### src/rtl/fb_bank_arbiter.sv
// Double-buffered framebuffer arbiter: display reads one BRAM bank while the
// sensor writer fills the other; banks swap on vsync after a completed frame.
module fb_bank_arbiter #(
    parameter int p_addr_width    = 10,
    parameter int p_data_width    = 16,
    parameter int p_frame_words   = 768,
    parameter int p_wr_starve_max = 8
) (
    input  logic                    i_clk_pixel,
    input  logic                    i_rst_n,
    input  logic                    i_vsync,
    input  logic                    i_rd_req,
    input  logic [p_addr_width-1:0] i_rd_addr,
    output logic                    o_rd_ack,
    output logic                    o_rd_valid,
    output logic [p_data_width-1:0] o_rd_data,
    input  logic                    i_wr_req,
    input  logic [p_addr_width-1:0] i_wr_addr,
    input  logic [p_data_width-1:0] i_wr_data,
    output logic                    o_wr_ack,
    input  logic                    i_wr_frame_done,
    output logic                    o_ram_en,
    output logic                    o_ram_we,
    output logic [p_addr_width:0]   o_ram_addr,
    output logic [p_data_width-1:0] o_ram_wdata,
    input  logic [p_data_width-1:0] i_ram_rdata,
    output logic                    o_disp_bank,
    output logic                    o_frame_drop
);

    localparam logic ST_FILL = 1'b0;
    localparam logic ST_PEND = 1'b1;

    localparam int CW = $clog2(p_wr_starve_max + 1);
    localparam logic [CW-1:0] STARVE_MAX = CW'(p_wr_starve_max);
    localparam logic [p_addr_width:0] FRAME_WORDS = (p_addr_width + 1)'(p_frame_words);

    logic                    state_q, state_d;
    logic                    disp_bank_q, disp_bank_d;
    logic                    vsync_q, vsync_d;
    logic [CW-1:0]           starve_cnt_q, starve_cnt_d;
    logic                    frame_drop_q, frame_drop_d;
    logic                    ram_en_q, ram_en_d;
    logic                    ram_we_q, ram_we_d;
    logic [p_addr_width:0]   ram_addr_q, ram_addr_d;
    logic [p_data_width-1:0] ram_wdata_q, ram_wdata_d;
    logic                    rd_v1_q, rd_v1_d;
    logic                    rd_v2_q, rd_v2_d;
    logic                    rd_oor1_q, rd_oor1_d;
    logic                    rd_oor2_q, rd_oor2_d;

    logic vsync_rise;
    logic wr_force;
    logic wr_grant;
    logic rd_grant;
    logic rd_in_range;
    logic wr_in_range;

    // Grants are gated by reset so the combinational acks also read 0 in reset.
    always_comb begin
        vsync_rise  = i_vsync & ~vsync_q;
        wr_force    = (starve_cnt_q == STARVE_MAX);
        wr_grant    = i_rst_n && i_wr_req && (state_q == ST_FILL) && (!i_rd_req || wr_force);
        rd_grant    = i_rst_n && i_rd_req && !wr_grant;
        rd_in_range = ({1'b0, i_rd_addr} < FRAME_WORDS);
        wr_in_range = ({1'b0, i_wr_addr} < FRAME_WORDS);
    end

    always_comb begin
        starve_cnt_d = starve_cnt_q;
        if (!i_wr_req || wr_grant) begin
            starve_cnt_d = '0;
        end else if (state_q == ST_FILL && starve_cnt_q != STARVE_MAX) begin
            starve_cnt_d = starve_cnt_q + 1'b1;
        end
    end

    always_comb begin
        ram_en_d    = 1'b0;
        ram_we_d    = 1'b0;
        ram_addr_d  = ram_addr_q;
        ram_wdata_d = ram_wdata_q;
        if (wr_grant) begin
            ram_addr_d  = {~disp_bank_q, i_wr_addr};
            ram_wdata_d = i_wr_data;
            ram_en_d    = wr_in_range;
            ram_we_d    = wr_in_range;
        end else if (rd_grant) begin
            ram_addr_d = {disp_bank_q, i_rd_addr};
            ram_en_d   = rd_in_range;
        end
    end

    // Out-of-range reads travel down the pipe too so they still return a zero word.
    always_comb begin
        rd_v1_d   = rd_grant;
        rd_oor1_d = rd_grant && !rd_in_range;
        rd_v2_d   = rd_v1_q;
        rd_oor2_d = rd_oor1_q;
    end

    always_comb begin
        state_d      = state_q;
        disp_bank_d  = disp_bank_q;
        frame_drop_d = 1'b0;
        vsync_d      = i_vsync;
        case (state_q)
            ST_FILL: begin
                if (i_wr_frame_done) begin
                    state_d = ST_PEND;
                end
            end
            ST_PEND: begin
                if (vsync_rise) begin
                    disp_bank_d = ~disp_bank_q;
                    state_d     = ST_FILL;
                end
                if (i_wr_frame_done) begin
                    frame_drop_d = 1'b1;
                end
            end
            default: state_d = ST_FILL;
        endcase
    end

    always_ff @(posedge i_clk_pixel or negedge i_rst_n) begin
        if (!i_rst_n) begin
            state_q      <= ST_FILL;
            disp_bank_q  <= 1'b0;
            vsync_q      <= 1'b0;
            starve_cnt_q <= '0;
            frame_drop_q <= 1'b0;
            ram_en_q     <= 1'b0;
            ram_we_q     <= 1'b0;
            ram_addr_q   <= '0;
            ram_wdata_q  <= '0;
            rd_v1_q      <= 1'b0;
            rd_v2_q      <= 1'b0;
            rd_oor1_q    <= 1'b0;
            rd_oor2_q    <= 1'b0;
        end else begin
            state_q      <= state_d;
            disp_bank_q  <= disp_bank_d;
            vsync_q      <= vsync_d;
            starve_cnt_q <= starve_cnt_d;
            frame_drop_q <= frame_drop_d;
            ram_en_q     <= ram_en_d;
            ram_we_q     <= ram_we_d;
            ram_addr_q   <= ram_addr_d;
            ram_wdata_q  <= ram_wdata_d;
            rd_v1_q      <= rd_v1_d;
            rd_v2_q      <= rd_v2_d;
            rd_oor1_q    <= rd_oor1_d;
            rd_oor2_q    <= rd_oor2_d;
        end
    end

    assign o_rd_ack     = rd_grant;
    assign o_wr_ack     = wr_grant;
    assign o_rd_valid   = rd_v2_q;
    assign o_rd_data    = (rd_v2_q && !rd_oor2_q) ? i_ram_rdata : '0;
    assign o_ram_en     = ram_en_q;
    assign o_ram_we     = ram_we_q;
    assign o_ram_addr   = ram_addr_q;
    assign o_ram_wdata  = ram_wdata_q;
    assign o_disp_bank  = disp_bank_q;
    assign o_frame_drop = frame_drop_q;

endmodule

### config.mk
export PLATFORM = asap7
export DESIGN_NAME = fb_bank_arbiter
export DESIGN_NICKNAME = d
export VERILOG_FILES = /design/src/rtl/fb_bank_arbiter.sv
export SDC_FILE = /design/constraint.sdc
export NUM_CORES = 1
export LEC_CHECK = 0
export BUFFER_PORTS_ARGS = -buffer_cell BUFx2_ASAP7_75t_R
export CELL_PAD_IN_SITES_DETAIL_PLACEMENT = 1
export CELL_PAD_IN_SITES_GLOBAL_PLACEMENT = 1
export CORE_UTILIZATION = 33
export CORNER = BC
export DETAILED_ROUTE_END_ITERATION = 6
export HOLD_SLACK_MARGIN = 12.0
export PLACE_DENSITY = 0.77
export SLEW_MARGIN = 20
export SYNTH_ARGS = -nofsm -noshare
export SYNTH_HDL_FRONTEND = slang
export SYNTH_SLANG_ARGS = --single-unit
### constraint.sdc
# times in ps, capacitances in fF
create_clock -name i_clk_pixel -period 192 [get_ports i_clk_pixel]
set_clock_uncertainty 20 [all_clocks]
set_input_delay 9.6 -clock i_clk_pixel [delete_from_list [all_inputs] [get_ports i_clk_pixel]]
set_output_delay 9.6 -clock i_clk_pixel [all_outputs]
set_load 5 [all_outputs]
* Word-level counts from Yosys, hierarchy flattened
Cells that the tools add are included.
** Storage, ports and cells
- Register bits after elaboration :: 41
- Input bits :: 58
- Output and inout port bits :: 50
- Word-level logic and storage cells :: 52
** Cells by class
- Add/subtract/negate cells :: 1
- Order comparisons :: 2
- Equality and inequality tests :: 2
- Multiplexer cells :: 12
- Bitwise gates (word level) :: 4
- Reduce and logical (&&, ||, !) cells :: 18
** Operator list (number)
- 2-to-1 mux 11 bit :: 2
- less-than comparator 10 bit (second input constant) :: 2
- 2-to-1 mux 16 bit :: 1
- logical AND 1 bit :: 8
- 2-to-1 mux 4 bit :: 2
- 2-to-1 mux 1 bit :: 6
- zero test 1 bit :: 5
- adder 4 x 1 -> 4 bit (second input constant) :: 1
- equality test 4 bit (second input constant) :: 1
- inequality test 4 bit (second input constant) :: 1
- nonzero test 2 bit :: 2
- inverter 1 bit :: 3
- logical OR 1 bit :: 2
- case mux 1 bit (2 select lines) :: 1
- AND reduction 2 bit :: 1
- AND 1 bit :: 1

* Longest topological paths before layout
Gate-level depths: netlist of the first run.
- Depth in word-level cells :: 7
- Depth in mapped cells :: 6

* Least setup slack after synthesis of the first run
No wires, ideal clock.
- Kind :: reg-to-reg
- Start point :: register starve_cnt_q[2]
- End point :: register ram_wdata_q[10] (netlist: o_ram_wdata[10])
- Setup time :: 14.7 ps
- Arrival time :: 152.8 ps
- Required time :: 157.3 ps
- Setup slack :: 4.5 ps
- Stages on the path, launching flop included :: 7
- Buffers on the path :: 2
- Cell sequence :: DFFASRHQNx1 > AND2x4 > AO31x2 > NAND2x2 > BUFx6f > BUFx12f > AO21x2
** On the way
- Word-level cells in the longest chain between the ends :: 3
** Ends and longest elaborated chain
- start: declaration :: line 41 : logic [CW-1:0] starve_cnt_q, starve_cnt_d;
- start signal: assignment :: line 145 : starve_cnt_q <= starve_cnt_d;
- equality test 4 bit :: line 62 : wr_force = (starve_cnt_q == STARVE_MAX);
- logical OR 1 bit :: line 63 : wr_grant = i_rst_n && i_wr_req && (state_q == ST_FILL) && (!i_rd_req || wr_force);
- logical AND 1 bit :: line 63
- end signal: assignment :: line 150 : ram_wdata_q <= ram_wdata_d;
- end: declaration :: line 46 : logic [p_data_width-1:0] ram_wdata_q, ram_wdata_d;
No other way between the ends.
A chain may end at the register's enable or synchronous reset.

* Worst setup path after layout of the first run
- Start point :: register state_q
- End point :: output o_rd_ack
** On the way
- Word-level cells in the longest chain between the ends :: 5
** Ends and longest elaborated chain
- start: declaration :: line 38 : logic state_q, state_d;
- start signal: assignment :: line 142 : state_q <= state_d;
- inverter 1 bit
- logical AND 1 bit (2 in series) :: line 63
- zero test 1 bit :: line 64 : rd_grant = i_rst_n && i_rd_req && !wr_grant;
- logical AND 1 bit :: line 64
- end: declaration :: line 14 : output logic o_rd_ack,
No other way between the ends.

==> flow_summary.ini, run 1 <==
[status]
status = finished with violations
violations = setup timing

[power_and_ir_drop]
total_power_mw = 1.06
ir_worst_vdd_v = 0.00437
pwr_density_cell_nw_per_um2 = 18900
p_leak_nw = 29.3

[synthesis]
synth.distinct_cells = 31
yosysTopAreaCellShare_pct = 50.5
syn_area_per_cell_um2 = 0.142
synth_area_leader_cell = DFFASRHQNx1
ys_seq_elements = 41
ys_warn_count = 1
synth_area_leaders = DFFASRHQNx1 50%, AND3x1 13%, INVx1 5.5%
synth_cells = 217
synth_xor_area_share_pct = 1.04
synth_seq_area_share_pct = 50.5
synthAdderAreaFrac_pct = 0
synth_compound_area_share_pct = 17.0
syn_area_um2 = 30.8
synth_comb_area_leader = simple AND/OR/NAND/NOR gates
synthSimpleGateAreaFrac_pct = 20.7

[setup_path]
startpoint_type = flip-flop
crit_fanout = 7
required_ps = 162
startpoint = state_q$_DFF_PN0_
cp-end-kind = primary output
r2r_start = state_q$_DFF_PN0_
r2r_slack_ps = -1
r2r_end = starve_cnt_q[2]$_DFFE_PN0P_
cp-endpoint = o_rd_ack
r2r_cells = 5
cp.arrival_ps = 174
criticalPathCategory = reg2out

[timing]
min_period_over_period_pct = 106
fin_crit_ps = 203
holdWs_ps = 14.9
finalMaxSlewViolations = 0
hold_viol_final = 0
tightest_slew_ps = 69.3
setup_viol = 3
finalWorstSetupSlack_ps = -11.4
timing.fmax_mhz = 4920
relSlewSlack_pct = 78.4
rsz0062_at_grt = yes

[finish]
most-common-layout-cells = 279 x BUFx2, 44 x AND3x1, 41 x DFFASRHQNx1, 41 x TIEHIx1, 38 x INVx1
final_common_cell = BUFx2
design_area_um2 = 56.4
area_growth_syn_to_layout_pct = 83.0
nets = 605
antenna_cells = 0
drive_gt1_share_pct = 63.0

[cts]
cts_tree = built
clk_latency_ps = 42
cts_made_buffers = 5
clock_sinks = 41
clkTransAtPathRegs_ps = 32
ctsHtreeMaxLevel = 2
cts_root_buffer = BUFx2
clk_path_buf_depth = 2

[placed_design]
place_hpwl_um = 633
post_dp_cell_area_um2 = 42.4
gp_congestion = 0.539
io_buffers = 107

[global_route]
grt_usage_pct = 8.80
grt_pass1_vias = 3159
grt_pass1_wl_um = 1510
grt-ovfl-total = 0
grt_max_degree = 26

[die]
coreArea_um2 = 90.8
dieHeight_um = 11.7
pin_count = 108
rows = 35
initial_utilization_pct = 33.9
dieArea_um2 = 136
die_w_um = 11.7

[detailed_routing]
wl_per_cell_um = 1.89
drc = 0
dr.pass1.iters = 4
wirelength_um = 1170
vias = 3427
vias_per_cell = 5.55
drtIter0Drc = 41
ant_nets = 0

[worst_hold_path]
hold_class = in2async

[job]
max_cap_viol_count = 0
-- power breakdown --
part           internal (mW)  switching [mW]
sequential             0.340          0.0275
clock                 0.0768           0.117
combinational          0.234           0.268
total                  0.651           0.413
-- worst max-delay path, cell delays in order (launching register included) --
cell         delay, ps
DFFASRHQNx1         60
NAND3x2             30
OA21x2              25
BUFx6f              15
-- state kept, by name (all words and copies together), names as in the netlist --
| register | cells |
|---|---|
| o_ram_en | 1 |
| o_frame_drop | 1 |
| o_disp_bank | 1 |
| starve_cnt_q | 4 |
| o_ram_wdata | 16 |
| vsync_q | 1 |
| o_ram_addr | 11 |
| rd_v1_q | 1 |
| o_ram_we | 1 |
| o_rd_valid | 1 |
| state_q | 1 |
| rd_oor1_q | 1 |
| rd_oor2_q | 1 |
-- cell usage after synthesis, drive strengths merged --
library cell,number
OA21,14
NOR2,1
NAND2,2
XNOR2,1
OR3,15
AOI211,1
OAI21,2
AOI21,2
AND3,45
OA211,2
BUF,14
AND2,3
AO31,1
INV,41
AND4,2
AO21,25
DFFASRHQN,41
TIEHI,1
AO221,1
OA31,1
XOR2,1
NAND3,1
-- area by class of cell --
type / count / area [um2]
clock buffer: 6 / 0.598
clock inverter: 2 / 0.146
fill: 787 / 34.5
inverter: 41 / 1.87
multi-input combinational: 120 / 12.1
sequential: 41 / 15.5
tap: 70 / 2.04
tie: 41 / 1.79
timing repair buffer: 297 / 22.3
-- routing by layer --
metal	track usage, %	routed length, um	vias to the layer above
M1	-	-	1333
M2	18.0	399	1842
M3	18.5	620	193
M4	2.93	95	57
M5	3.43	55	2
M6	0	0	0
M7	0	0	-
-- per-stage QoR --
step | utilization (%) | setup WS [ps] | TNS [ps] | instances
floorplan | - | 4.54 | 0 | 257
global placement | 46.6 | 16.6 | 0 | 435
detailed placement | 46.6 | 14.8 | 0 | 435
CTS | 56.5 | -9.19 | -16.6 | 550
global route | 62.1 | -16.7 | -40.0 | 618
finish | 62.1 | -11.4 | -20.0 | 618
-- timing repair --
item,in CTS,in global routing
setup buffers,5,0
pin swaps,2,4
gates resized for setup,10,3
endpoints found under the setup margin,18,11
endpoints found under the hold margin,82,28
hold buffers,102,67
gates cloned,0,1
-- worst min path at each step --
stage,from,end,slack [ps],cells after the start
2_1_floorplan,i_rst_n,o_disp_bank$_DFFE_PN0P_,-27,0
3_3_place_gp,i_vsync,vsync_q$_DFF_PN0_,-8,1
5_1_grt,i_rd_req,rd_v1_q$_DFF_PN0_,14,6
6_report,i_rst_n,starve_cnt_q[1]$_DFFE_PN0P_,15,6
3_5_place_dp,i_vsync,vsync_q$_DFF_PN0_,-8,1
4_1_cts,i_rd_addr[9],rd_oor1_q$_DFF_PN0_,-18,4
-- logic make-up after synthesis --
logic type	Yosys count
simple gates	69
compound gates	49
other cells	1
xor+xnor	2
buf+inv	55
flops	41
(Power assumes the default switching activity.)
==> run 2, diff against run 1 <==
--- a/config.mk
+++ b/config.mk
@@ -5,7 +5,9 @@
 export SDC_FILE = /design/constraint.sdc
 export NUM_CORES = 1
 export LEC_CHECK = 0
+export ABC_CLOCK_PERIOD_IN_PS = 192
 export BUFFER_PORTS_ARGS = -buffer_cell BUFx2_ASAP7_75t_R
+export CAP_MARGIN = 20
 export CELL_PAD_IN_SITES_DETAIL_PLACEMENT = 1
 export CELL_PAD_IN_SITES_GLOBAL_PLACEMENT = 1
 export CORE_UTILIZATION = 33
@@ -13,6 +15,7 @@
 export DETAILED_ROUTE_END_ITERATION = 6
 export HOLD_SLACK_MARGIN = 12.0
 export PLACE_DENSITY = 0.77
+export RECOVER_POWER = 50
 export SLEW_MARGIN = 20
 export SYNTH_ARGS = -nofsm -noshare
 export SYNTH_HDL_FRONTEND = slang
==> flow_summary.ini, run 2 (synthesis results as in run 1) <==
[status]
status = finished with violations
violations = setup timing

[global_route]
grt_pass1_vias = 3159
grt_usage_pct = 8.80
grt_pass1_wl_um = 1510
grt-ovfl-total = 0
grt_max_degree = 26

[power_and_ir_drop]
p_clk_share_pct = 18.3
p_leak_nw = 29.2
power.share.sequential_pct = 34.6
switchingPower_mw = 0.414
p_sw_share_pct = 38.9
pwr-share-comb_pct = 47.2
ir_worst_vdd_v = 0.00437
p_int_mw = 0.651
pwr_density_cell_nw_per_um2 = 18900

[timing]
min_period_over_period_pct = 106
timing.fmax_mhz = 4920
finalWorstSetupSlack_ps = -11.4
finalMaxSlewViolations = 0
hold_viol_final = 0
setup_viol = 4
relSlewSlack_pct = 73.6
rsz0062_at_grt = yes
tightest_slew_ps = 84.6
holdWs_ps = 15.3
fin_crit_ps = 203

[die]
initial_utilization_pct = 33.9
die_w_um = 11.7
dieArea_um2 = 136
coreArea_um2 = 90.8
dieHeight_um = 11.7
rows = 35
pin_count = 108

[cts]
clkTransAtPathRegs_ps = 32
clk_path_buf_depth = 2
clock_sinks = 41
ctsHtreeMaxLevel = 2
clk_latency_ps = 42
cts_root_buffer = BUFx2
cts_made_buffers = 5
cts_tree = built

[setup_path]
startpoint_type = flip-flop
required_ps = 162
crit_fanout = 7
r2r_cells = 5
cp.arrival_ps = 174
cp-end-kind = primary output
criticalPathCategory = reg2out

[detailed_routing]
drtIter0Drc = 41
vias_per_cell = 5.59
ant_nets = 0
drc = 0
wirelength_um = 1170
wl_per_cell_um = 1.90
dr.pass1.iters = 4
vias = 3454

[placed_design]
post_dp_cell_area_um2 = 42.4
gp_congestion = 0.539
io_buffers = 107
dp.cells = 435
place_hpwl_um = 633

[finish]
design_area_um2 = 56.3
antenna_cells = 0
final_common_cell = BUFx2
largest_reg_flops = 16
nets = 605
drive_gt1_share_pct = 63.0
most-common-layout-cells = 282 x BUFx2, 44 x AND3x1, 41 x DFFASRHQNx1, 41 x TIEHIx1, 38 x INVx1
nFillCells = 788
fin_cells = 618
area_growth_syn_to_layout_pct = 82.9

[worst_hold_path]
hold_class = in2reg
hold_depth = 7

[job]
max_cap_viol_count = 0
run 2: cell types whose count changed in the layout (fill, tap and decap cells not counted):
| cell | before | now |
|---|---|---|
| BUFx3 | 17 | 14 |
| BUFx2 | 279 | 282 |
run 2: path summary, 6_finish.rpt:
kind	from	end	slack [ps]
min in group asynchronous	i_rst_n	starve_cnt_q[1]$_DFFE_PN0P_	20
hold reg to reg	rd_oor1_q$_DFF_PN0_	rd_oor2_q$_DFF_PN0_	23
setup / recovery	state_q$_DFF_PN0_	o_rd_ack	-11
setup reg to reg	state_q$_DFF_PN0_	starve_cnt_q[2]$_DFFE_PN0P_	-1
hold / removal	i_wr_data[3]	o_ram_wdata[3]$_DFFE_PN0P_	15
max in group asynchronous	i_rst_n	o_ram_addr[0]$_DFFE_PN0P_	99
run 2: routing by layer:
metal | global-route usage [%] | wire length, um
M7 | 0 | 0
M6 | 0 | 0
M5 | 3.43 | 55
M4 | 2.93 | 96
M3 | 18.5 | 619
M2 | 18.0 | 402
run 2: power groups by stage:
stage	logic [mW]	clock network, mW	registers (mW)
floorplan	0.283	0	0.370
global placement	0.408	0	0.374
detailed placement	0.411	0	0.375
CTS	0.463	0.192	0.366
global route	0.519	0.203	0.370
finish	0.502	0.195	0.368
run 2: metrics by stage:
stage	setup TNS [ps]	total power [mW]	utilization (%)	setup WS, ps
after global routing	-41.7	1.09	62.0	-16.7
final	-21.4	1.06	62.0	-11.4
after floorplan	0	0.652	-	4.54
after CTS	-16.6	1.02	56.5	-9.19
after detailed placement	0	0.786	46.6	14.8
after global placement	0	0.782	46.6	16.6
run 2: what timing repair did:
| item | 4_1_cts | 5_1_grt |
|---|---|---|
| gates resized for setup | 10 | 3 |
| gates cloned | 0 | 1 |
| setup buffers | 5 | 0 |
| endpoints found under the hold margin | 82 | 28 |
| pin swaps | 2 | 4 |
| hold buffers | 102 | 67 |
| endpoints found under the setup margin | 18 | 11 |
run 2: worst max-delay path: stages, from the launching register on:
cell and delay (ps):
DFFASRHQNx1 60, NAND3x2 30, OA21x2 25, BUFx6f 15
run 2: final cells by class:
type / instances / area (um2) / area share (%)
timing repair buffer: 297 / 22.3 / 39.5
multi-input combinational: 120 / 12.1 / 21.4
sequential: 41 / 15.5 / 27.6
tap: 70 / 2.04 / 3.62
tie: 41 / 1.79 / 3.18
clock buffer: 6 / 0.598 / 1.06
inverter: 41 / 1.87 / 3.31
clock inverter: 2 / 0.146 / 0.259
